`src/rtl/qpsk_framer.sv`:
```
// qpsk_framer: frames a byte stream as preamble dibits followed by the payload
// serialized MSB-first, two bits per output beat, for the QPSK symbol mapper.
module qpsk_framer #(
  parameter int unsigned               PREAMBLE_LEN = 16,
  parameter logic [2*PREAMBLE_LEN-1:0] PREAMBLE     = 32'h1ACF_FC1D
) (
  input  logic       clk,
  input  logic       rst_n,
  input  logic [7:0] s_tdata,
  input  logic       s_tvalid,
  input  logic       s_tlast,
  output logic       s_tready,
  output logic       out_i,
  output logic       out_q,
  output logic       out_valid,
  input  logic       out_ready
);

  localparam int unsigned PRE_W     = 2 * PREAMBLE_LEN;
  localparam int unsigned IDX_W     = $clog2(PREAMBLE_LEN + 1);
  localparam bit          ONE_DIBIT = (PREAMBLE_LEN == 1);

  typedef enum logic [1:0] {
    IDLE = 2'd0,
    PRE  = 2'd1,
    PAY  = 2'd2
  } state_t;

  state_t           state;
  logic [IDX_W-1:0] idx;
  logic [7:0]       sr;
  logic [1:0]       cnt;
  logic             last_seen;

  logic             adv;
  logic [PRE_W-1:0] pre_shift;
  logic [1:0]       pre_dibit;

  // Output register may load when empty or when its current dibit is taken.
  assign adv = ~out_valid | out_ready;

  // Preamble dibit selected by idx, MSB-first.
  assign pre_shift = PREAMBLE << {idx, 1'b0};
  assign pre_dibit = pre_shift[PRE_W-1 -: 2];

  // A byte is taken only at a byte boundary of a frame still expecting data.
  assign s_tready = (state == PAY) && (cnt == 2'd0) && !last_seen && adv;

  // Framing state machine with registered dibit output.
  always_ff @(posedge clk) begin
    if (!rst_n) begin
      state     <= IDLE;
      idx       <= '0;
      sr        <= '0;
      cnt       <= '0;
      last_seen <= 1'b0;
      out_i     <= 1'b0;
      out_q     <= 1'b0;
      out_valid <= 1'b0;
    end else begin
      case (state)
        IDLE: begin
          if (adv) begin
            if (s_tvalid) begin
              // Pending byte starts a frame but is not consumed yet.
              {out_i, out_q} <= PREAMBLE[PRE_W-1 -: 2];
              out_valid      <= 1'b1;
              idx            <= IDX_W'(1);
              if (ONE_DIBIT) begin
                state     <= PAY;
                cnt       <= 2'd0;
                last_seen <= 1'b0;
              end else begin
                state <= PRE;
              end
            end else begin
              out_valid <= 1'b0;
            end
          end
        end

        PRE: begin
          if (adv) begin
            {out_i, out_q} <= pre_dibit;
            out_valid      <= 1'b1;
            idx            <= idx + IDX_W'(1);
            if (idx == IDX_W'(PREAMBLE_LEN - 1)) begin
              state     <= PAY;
              cnt       <= 2'd0;
              last_seen <= 1'b0;
            end
          end
        end

        PAY: begin
          if (adv) begin
            if (cnt != 2'd0) begin
              {out_i, out_q} <= sr[7:6];
              out_valid      <= 1'b1;
              sr             <= {sr[5:0], 2'b00};
              cnt            <= cnt - 2'd1;
            end else if (!last_seen) begin
              if (s_tvalid) begin
                {out_i, out_q} <= s_tdata[7:6];
                out_valid      <= 1'b1;
                sr             <= {s_tdata[5:0], 2'b00};
                cnt            <= 2'd3;
                last_seen      <= s_tlast;
              end else begin
                // Underflow bubble: wait for the next byte, no preamble re-send.
                out_valid <= 1'b0;
              end
            end else begin
              out_valid <= 1'b0;
              last_seen <= 1'b0;
              idx       <= '0;
              state     <= IDLE;
            end
          end
        end

        default: begin
          state     <= IDLE;
          out_valid <= 1'b0;
        end
      endcase
    end
  end

endmodule

```
`config.mk`:
```
export PLATFORM = asap7
export DESIGN_NAME = qpsk_framer
export DESIGN_NICKNAME = d
export VERILOG_FILES = /design/src/rtl/qpsk_framer.sv
export SDC_FILE = /design/constraint.sdc
export NUM_CORES = 1
export LEC_CHECK = 0
export BUFFER_PORTS_ARGS = -buffer_cell BUFx2_ASAP7_75t_R
export CAP_MARGIN = 40
export CORE_UTILIZATION = 45
export CORNER = TC
export DETAILED_ROUTE_END_ITERATION = 10
export PLACE_DENSITY = 0.65
export SLEW_MARGIN = 20
export SYNTH_ARGS = -nofsm -noshare
export SYNTH_HDL_FRONTEND = slang
export SYNTH_SLANG_ARGS = --single-unit
```
`constraint.sdc`:
```
# times in ps, capacitances in fF
create_clock -name clk -period 510 [get_ports clk]
set_input_delay 102 -clock clk [delete_from_list [all_inputs] [get_ports clk]]
set_output_delay 102 -clock clk [all_outputs]
set_load 0.5 [all_outputs]
```
==> impl_metrics.tcl, run 1 <==
set metrics [dict create \
    insertedDiodeCount 0 \
    cts_max_level 1 \
    hold_slack_ps 78.4 \
    dr_total_vias 1304 \
    wl_per_cell_microns 1.50 \
    worstHoldStart "sr[3]" \
    clock_latency_ps 47 \
    clock-sinks 19 \
    synth_area_leaders "DFFHQNx1 30%, OA21x2 7.2%, NOR2x1 6.7%" \
    vias_per_cell 6.33 \
    gp_congestion 0.499 \
    slew_headroom_pct 67.1 \
    reg2reg_depth 5 \
    r2r_start "state[0]" \
    end_kind "output port" \
    io_pins 17 \
    syn_nets 165 \
    clk_pin_slew_worst_paths_ps 35 \
    slew_violations 0 \
    slowest_delay_ps 93 \
    yosysUniqueCellTypes 26 \
    outcome "complete, no violations" \
    seq_area_sq_um 5.54 \
    fin_crit_ps 372 \
    cts_tree "done" \
    grt_max_degree 24 \
    seq_area_frac_synth_pct 30.2 \
    worst_pin_slew_ps 105 \
    cp.arrival_ps 270 \
    yosysWarnings 1 \
    crit_required_ps 408 \
    crit_type "flop to output port" \
    areaGrowthSynthToFinish_pct 9.54 \
    power.leakage_nw 17.5 \
    synth_seq_cells 19 \
    overflow 0 \
    crit_buf_inv 2 \
    synth_area_leader_cell "DFFHQNx1" \
    maxCapViolCount 0 \
    max_freq_ghz 2.69 \
    dieHeight_microns 8.38 \
    rsz0062_at_grt "no" \
    drt_iter0_markers 10 \
    yosysTopAreaCellShare_pct 30.2 \
    syn_inst 152 \
    startpoint_type "flop" \
    fin_crit_sh_pct 72.9 \
    multi_input_area_sq_um 11.1 \
    min_path_type "flop to flop" \
    fp-row-count 23 \
    setup-tns-final_ps 0 \
    die_x_microns 8.38 \
    cp_num_cells 4 \
    io_buffers 16 \
    grt_util_all_layers_pct 5.66 \
    floorplan.initialDensity_pct 46.7 \
    postCtsHoldBufs 0 \
    clock_skew_ps 4.22 \
    drive_gt1_share_pct 33.8 \
    cp_max_fo 11 \
    cts-root-buf "BUFx2" \
    grt_pass1_vias 1187 \
    syn-cell-area_sq_um 18.3 \
    ant_nets 0 \
    cts_buffer_depth 2 \
    first_pass_iters 3 \
    path_delay_family "flip-flops" \
    cts_buffers 3 \
    dieArea_sq_um 70.3 \
    grt_pass1_wl_microns 511 \
    remaining_drc_errors 0 \
    layout_common_cells "19 x BUFx2, 19 x DFFHQNx1, 14 x NOR2x1" \
    hold_viol 0 \
    dp_hpwl_microns 225 \
    syn_area_per_cell_sq_um 0.121 \
    crit_path_start "state[1]" \
    worstHoldPathCells 2 \
    postCtsSetupBuffers 0 \
    cts_resized 0 \
    crit_slowest_cell "DFFHQNx1" \
    drt-total-wl_microns 309 \
    setup_viol 0 \
    powerDensity_mw_per_mm2 4970 \
    final_nets 174 \
    core_sq_um 39.2 \
    fillers 201 \
    worstPathCellList "INVx2 -> AND2x2 -> AND4x1 -> BUFx2" \
    ir_drop_mv 1.43 \
]
## stage by stage
step	setup WS [ps]	cells	power [mW]	utilization [%]	cell area [sq um]
2_1_floorplan	221	152	0.0711	-	18.3
3_3_place_gp	195	202	0.0731	50.1	19.7
3_5_place_dp	194	202	0.0731	50.1	19.7
4_1_cts	138	206	0.101	51.2	20.1
5_1_grt	128	206	0.103	51.2	20.1
6_report	138	206	0.0999	51.2	20.1
## area by class of cell
type / instances / share of cell area (%)
Inverter: 11 / 2.61
Multi-Input combinational cell: 110 / 55.2
Sequential cell: 19 / 27.6
Tap cell: 46 / 6.68
Clock buffer: 4 / 2.10
Timing Repair Buffer: 16 / 5.81
## power by group
| group | switching (mW) | total (mW) | internal [mW] |
|---|---|---|---|
| clock | 0.0143 | 0.0286 | 0.0143 |
| combinational | 0.0105 | 0.0207 | 0.0103 |
| sequential | 0.00398 | 0.0505 | 0.0466 |
## routing by layer
| metal | wire length, microns | GRT usage [%] |
|---|---|---|
| M2 | 134 | 13.7 |
| M3 | 147 | 10.5 |
| M4 | 16 | 1.80 |
| M5 | 10 | 1.76 |
| M6 | 0 | 0 |
| M7 | 0 | 0 |
## flip-flops by register name (all words and copies together) (netlist names)
signal and cells:
cnt 2, idx 5, last_seen 1, out_i 1, out_q 1, out_valid 1, sr 6, state 2
## path summary, 6_finish.rpt
path              end  slack, ps
min             sr[3]         78
min reg2reg     sr[3]         78
max reg2reg    idx[0]        237
max          s_tready        138
## kinds of logic (layout without fill, tap and decap cells)
family                 Yosys count  in the layout  share of synthesized area (%)
flip-flops                      19             19                           30.2
AO/OA/AOI/OAI                   46             46                           26.6
AND/OR/NAND/NOR                 64             64                           33.9
buffers and inverters           23             31                           9.30
## synth_stat cells (all sizes together)
master  number
OA21        13
AND2         7
BUF         12
NOR3         1
AO21        11
OR3          7
OA211        7
DFFHQN      19
OR4          2
AND5         1
INV         11
AND3        13
AOI21        5
AO32         6
AND4         4
OR2          1
NOR2        14
AO221        1
OAI21        3
NAND2       14
## tightest hold or removal path, stage by stage, from the launching register on
cell and delay, ps:
DFFHQNx1 61, NOR2x1 14, OA21x2 23
Note: power is estimated with default switching activity, not from simulation.
==> run 2: changes to the inputs <==
==> constraint.sdc (replaced) <==
# times in ps, capacitances in fF
create_clock -name clk -period 360 [get_ports clk]
set_input_delay 72 -clock clk [delete_from_list [all_inputs] [get_ports clk]]
set_output_delay 72 -clock clk [all_outputs]
set_load 0.5 [all_outputs]
==> impl_metrics.tcl, run 2 (synthesis results as in run 1) <==
set metrics [dict create \
    outcome "complete, no violations" \
    fp-row-count 23 \
    fin_cells 207 \
    slew_violations 0 \
    reg.largest.list "sr x6, idx x5" \
    power.leakage_nw 17.7 \
    ant_nets 0 \
    rrSetupSlack_ps 89 \
    worst_pin_slew_ps 105 \
    die_x_microns 8.38 \
    hold_slack_ps 55.6 \
    grt_pass1_vias 1212 \
    crit_path_start "state[0]" \
    grt_pass1_wl_microns 514 \
    rsz0062_at_grt "no" \
    layout_common_cells "19 x BUFx2, 19 x DFFHQNx1, 14 x NOR2x1" \
    cts_resized 0 \
    cts_max_level 1 \
    maxCapViolCount 0 \
    final_nets 175 \
    remaining_drc_errors 0 \
    cts_buffer_depth 2 \
    utilization_pct 51.4 \
    grt_max_degree 24 \
    drt_iter0_markers 13 \
    io_buffers 16 \
    drive_gt1_share_pct 34.2 \
    clock_latency_ps 47 \
    largest_register_ffs 6 \
    vias_per_cell 6.45 \
    r2r_start "state[0]" \
    dp_cells 203 \
    drt-total-wl_microns 314 \
    powerDensity_mw_per_mm2 7010 \
    fin_crit_ps 307 \
    areaGrowthSynthToFinish_pct 10.0 \
    setup-tns-final_ps 0 \
    clock_skew_ps 3.33 \
    clk_pin_slew_worst_paths_ps 35 \
    cts-root-buf "BUFx2" \
    insertedDiodeCount 0 \
    postCtsHoldBufs 0 \
    hold_viol 0 \
    top_register "sr" \
    fin_crit_sh_pct 85.2 \
    clock-sinks 19 \
    crit_required_ps 288 \
    fillers 206 \
    worstHoldStart "s_tdata[1]" \
    grt_util_all_layers_pct 5.77 \
    setup_viol 0 \
    dieHeight_microns 8.38 \
    first_pass_iters 4 \
    ir_drop_mv 1.75 \
    core_sq_um 39.2 \
    cts_buffers 3 \
    io_pins 17 \
    wl_per_cell_microns 1.52 \
    floorplan.initialDensity_pct 46.7 \
    max_freq_ghz 3.26 \
    cp.arrival_ps 235 \
    gp_congestion 0.476 \
    dp_hpwl_microns 234 \
    crit_type "flop to output port" \
    startpoint_type "flop" \
    end_kind "output port" \
    dr_total_vias 1335 \
    cts_tree "done" \
    slew_headroom_pct 67.2 \
    min_path_type "input port to flop" \
    dieArea_sq_um 70.3 \
    overflow 0 \
    postCtsSetupBuffers 0 \
    cp_max_fo 13 \
]
[run 2: worst max-delay path: stages (launching register included)]
cell and delay, ps:
DFFHQNx1 94, AND2x2 41, AND4x1 33, BUFx2 19
[run 2: path summary, 6_finish.rpt]
kind / to / depth (start not counted)
worst min-delay path: sr[3] / 3
worst min register to register: sr[2] / 2
worst max register to register: idx[0] / 5
worst max-delay path: s_tready / 3
[run 2: layout make-up]
| type | count | area, sq um | area share (%) |
|---|---|---|---|
| tap | 46 | 1.34 | 6.65 |
| multi-input combinational | 110 | 11.1 | 55.0 |
| clock buffer | 4 | 0.423 | 2.10 |
| inverter | 11 | 0.525 | 2.60 |
| sequential | 19 | 5.54 | 27.5 |
| timing repair buffer | 17 | 1.25 | 6.21 |
[run 2: per-stage QoR]
stage | total power, mW | instance area, sq um | setup slack [ps]
finish | 0.141 | 20.2 | 53.4
global placement | 0.103 | 19.8 | 96.8
floorplan | 0.101 | 18.3 | 124
detailed placement | 0.104 | 19.8 | 91.0
CTS | 0.142 | 20.2 | 52.6
global route | 0.146 | 20.2 | 44.2
[run 2: power by group]
group | switching (mW) | internal, mW | leakage, nW
combinational | 0.0145 | 0.0145 | 13.0
clock | 0.0205 | 0.0202 | 0.512
sequential | 0.00561 | 0.0659 | 4.20
total | 0.0406 | 0.101 | 17.7
[run 2: metal layers]
metal / wire [microns] / global-route usage [%] / up-vias / share of wire, %
M7: 0 / 0 / - / 0
M6: 0 / 0 / 0 / 0
M5: 14 / 2.21 / 0 / 4.5
M4: 26 / 1.68 / 13 / 8.3
M3: 145 / 11.0 / 65 / 46
M2: 128 / 13.4 / 705 / 41
M1: - / - / 552 / -
==> run 3: changes to the inputs <==
--- a/config.mk
+++ b/config.mk
@@ -6,9 +6,10 @@
 export NUM_CORES = 1
 export LEC_CHECK = 0
 export BUFFER_PORTS_ARGS = -buffer_cell BUFx2_ASAP7_75t_R
-export CAP_MARGIN = 40
+export CORE_ASPECT_RATIO = 0.7
 export CORE_UTILIZATION = 45
 export CORNER = TC
+export CTS_BUF_LIST = BUFx4_ASAP7_75t_R
 export DETAILED_ROUTE_END_ITERATION = 10
 export PLACE_DENSITY = 0.65
 export SLEW_MARGIN = 20
==> impl_metrics.tcl, run 3 (synthesis results as in run 1) <==
set metrics [dict create \
    maxCapViolCount 0 \
    final_nets 175 \
    hold_end "sr[3]" \
    layout_common_cells "19 x DFFHQNx1, 16 x BUFx2, 14 x NOR2x1" \
    dieArea_sq_um 70.7 \
    reg2reg_depth 5 \
    cts_buffers 3 \
    areaGrowthSynthToFinish_pct 8.42 \
    end_kind "output port" \
    cts_buffer_depth 2 \
    io_pins 17 \
    p_total_mw 0.137 \
    powerDensity_mw_per_mm2 6890 \
    crit_buf_inv 1 \
    cts_max_level 1 \
    fin_crit_ps 309 \
    reg.largest.list "sr x6, idx x5" \
    clock-sinks 19 \
    p_sw_mw 0.0405 \
    outcome "complete, no violations" \
    wl_m2_microns 130 \
    rsz0062_at_grt "no" \
    placed_area_sq_um 19.5 \
    wl_m4_microns 33 \
    setup-tns-final_ps 0 \
    worstPathCellList "AND2x2 -> AND4x1 -> BUFx2" \
    worst_pin_slew_ps 105 \
    power.leakage_nw 17.6 \
    drt-total-wl_microns 304 \
    gp_congestion 0.502 \
    finalInstanceArea_sq_um 19.9 \
    cp.arrival_ps 237 \
    cts_resized 0 \
    first_pass_iters 4 \
    grt_util_all_layers_pct 5.93 \
    dp_hpwl_microns 232 \
    drt_iter0_markers 15 \
    slew_headroom_pct 67.3 \
    wl_per_cell_microns 1.53 \
    startpoint_type "flop" \
    grt_pass1_wl_microns 534 \
    path_delay_family "flip-flops" \
    power_frac_seq_pct 52.4 \
    worstHoldPathCells 3 \
    floorplan.initialDensity_pct 47.3 \
    dieHeight_microns 7.34 \
    drive_gt1_share_pct 34.2 \
    insertedDiodeCount 0 \
    slew_violations 0 \
    worstHoldStart "s_tdata[1]" \
    timing.rr.end "idx[0]" \
    min_path_type "input port to flop" \
    postCtsSetupBuffers 0 \
    setup_viol 0 \
    clock_skew_ps 2.38 \
    top_register "sr" \
    r2r_start "state[0]" \
    max_freq_ghz 3.24 \
    fin_crit_sh_pct 85.7 \
    die_x_microns 9.63 \
    crit_slowest_cell "DFFHQNx1" \
    p_int_mw 0.0965 \
    remaining_drc_errors 0 \
    grt_max_degree 24 \
    layout_commonest_cell "DFFHQNx1" \
    largest_register_ffs 6 \
    combPwrFrac_pct 21.3 \
    slowest_delay_ps 92 \
    overflow 0 \
    pwr-share-clk_pct 26.3 \
    ir_drop_mv 2.31 \
    ant_nets 0 \
    top_layer "M5" \
    rrSetupSlack_ps 90 \
    clock_latency_ps 52 \
    postCtsHoldBufs 0 \
    cts-root-buf "BUFx4" \
    clk_pin_slew_worst_paths_ps 22 \
    fp-row-count 19 \
    dr_total_vias 1342 \
    wl_m3_microns 130 \
    crit_required_ps 288 \
    power.share.switching_pct 29.6 \
    cp_max_fo 13 \
    grt_pass1_vias 1226 \
    core_sq_um 38.8 \
    io_buffers 16 \
    hold_viol 0 \
    vias_per_cell 6.74 \
    crit_type "flop to output port" \
    cts_tree "done" \
    hold_slack_ps 55.3 \
]
run 3: layout make-up:
class	count	area [sq um]
Fill cell	219	18.9
Multi-Input combinational cell	110	11.1
Sequential cell	19	5.54
Timing Repair Buffer	17	1.25
Tap cell	38	1.11
Inverter	11	0.525
Clock buffer	3	0.306
Clock inverter	1	0.0583
run 3: routing by layer:
metal | track usage [%] | vias to the layer above
M7 | 0 | -
M6 | 0 | 0
M5 | 1.29 | 0
M4 | 2.38 | 13
M3 | 10.8 | 88
M2 | 14.4 | 689
M1 | - | 552
run 3: power by group through the flow:
stage	clock, mW	sequential (mW)	combinational (mW)
6_report	0.0360	0.0718	0.0292
5_1_grt	0.0386	0.0721	0.0307
4_1_cts	0.0367	0.0717	0.0292
3_5_place_dp	0	0.0744	0.0291
3_3_place_gp	0	0.0742	0.0291
2_1_floorplan	0	0.0704	0.0304
run 3: tightest hold or removal path, delay by kind of cell:
kind                   cells  cell delay [ps]
and+or+nand+nor            1               13
buffers and inverters      1               15
AOI/OAI and AO/OA          1               22
run 3: how the worst max path moves through the flow:
| stage | from | end | slack (ps) | cells after the start |
|---|---|---|---|---|
| floorplan | cnt[0] | s_tready | 124 | 4 |
| global placement | state[0] | idx[0] | 96 | 5 |
| detailed placement | state[0] | idx[0] | 90 | 5 |
| CTS | state[0] | s_tready | 52 | 3 |
| global route | state[0] | s_tready | 45 | 3 |
| finish | state[0] | s_tready | 51 | 3 |
run 3: stage by stage:
stage / util [%] / std cells / setup slack (ps)
detailed placement: 50.3 / 195 / 90.5
CTS: 51.3 / 199 / 52.0
global placement: 50.3 / 195 / 95.6
finish: 51.3 / 199 / 51.4
floorplan: - / 152 / 124
global route: 51.3 / 199 / 45.0
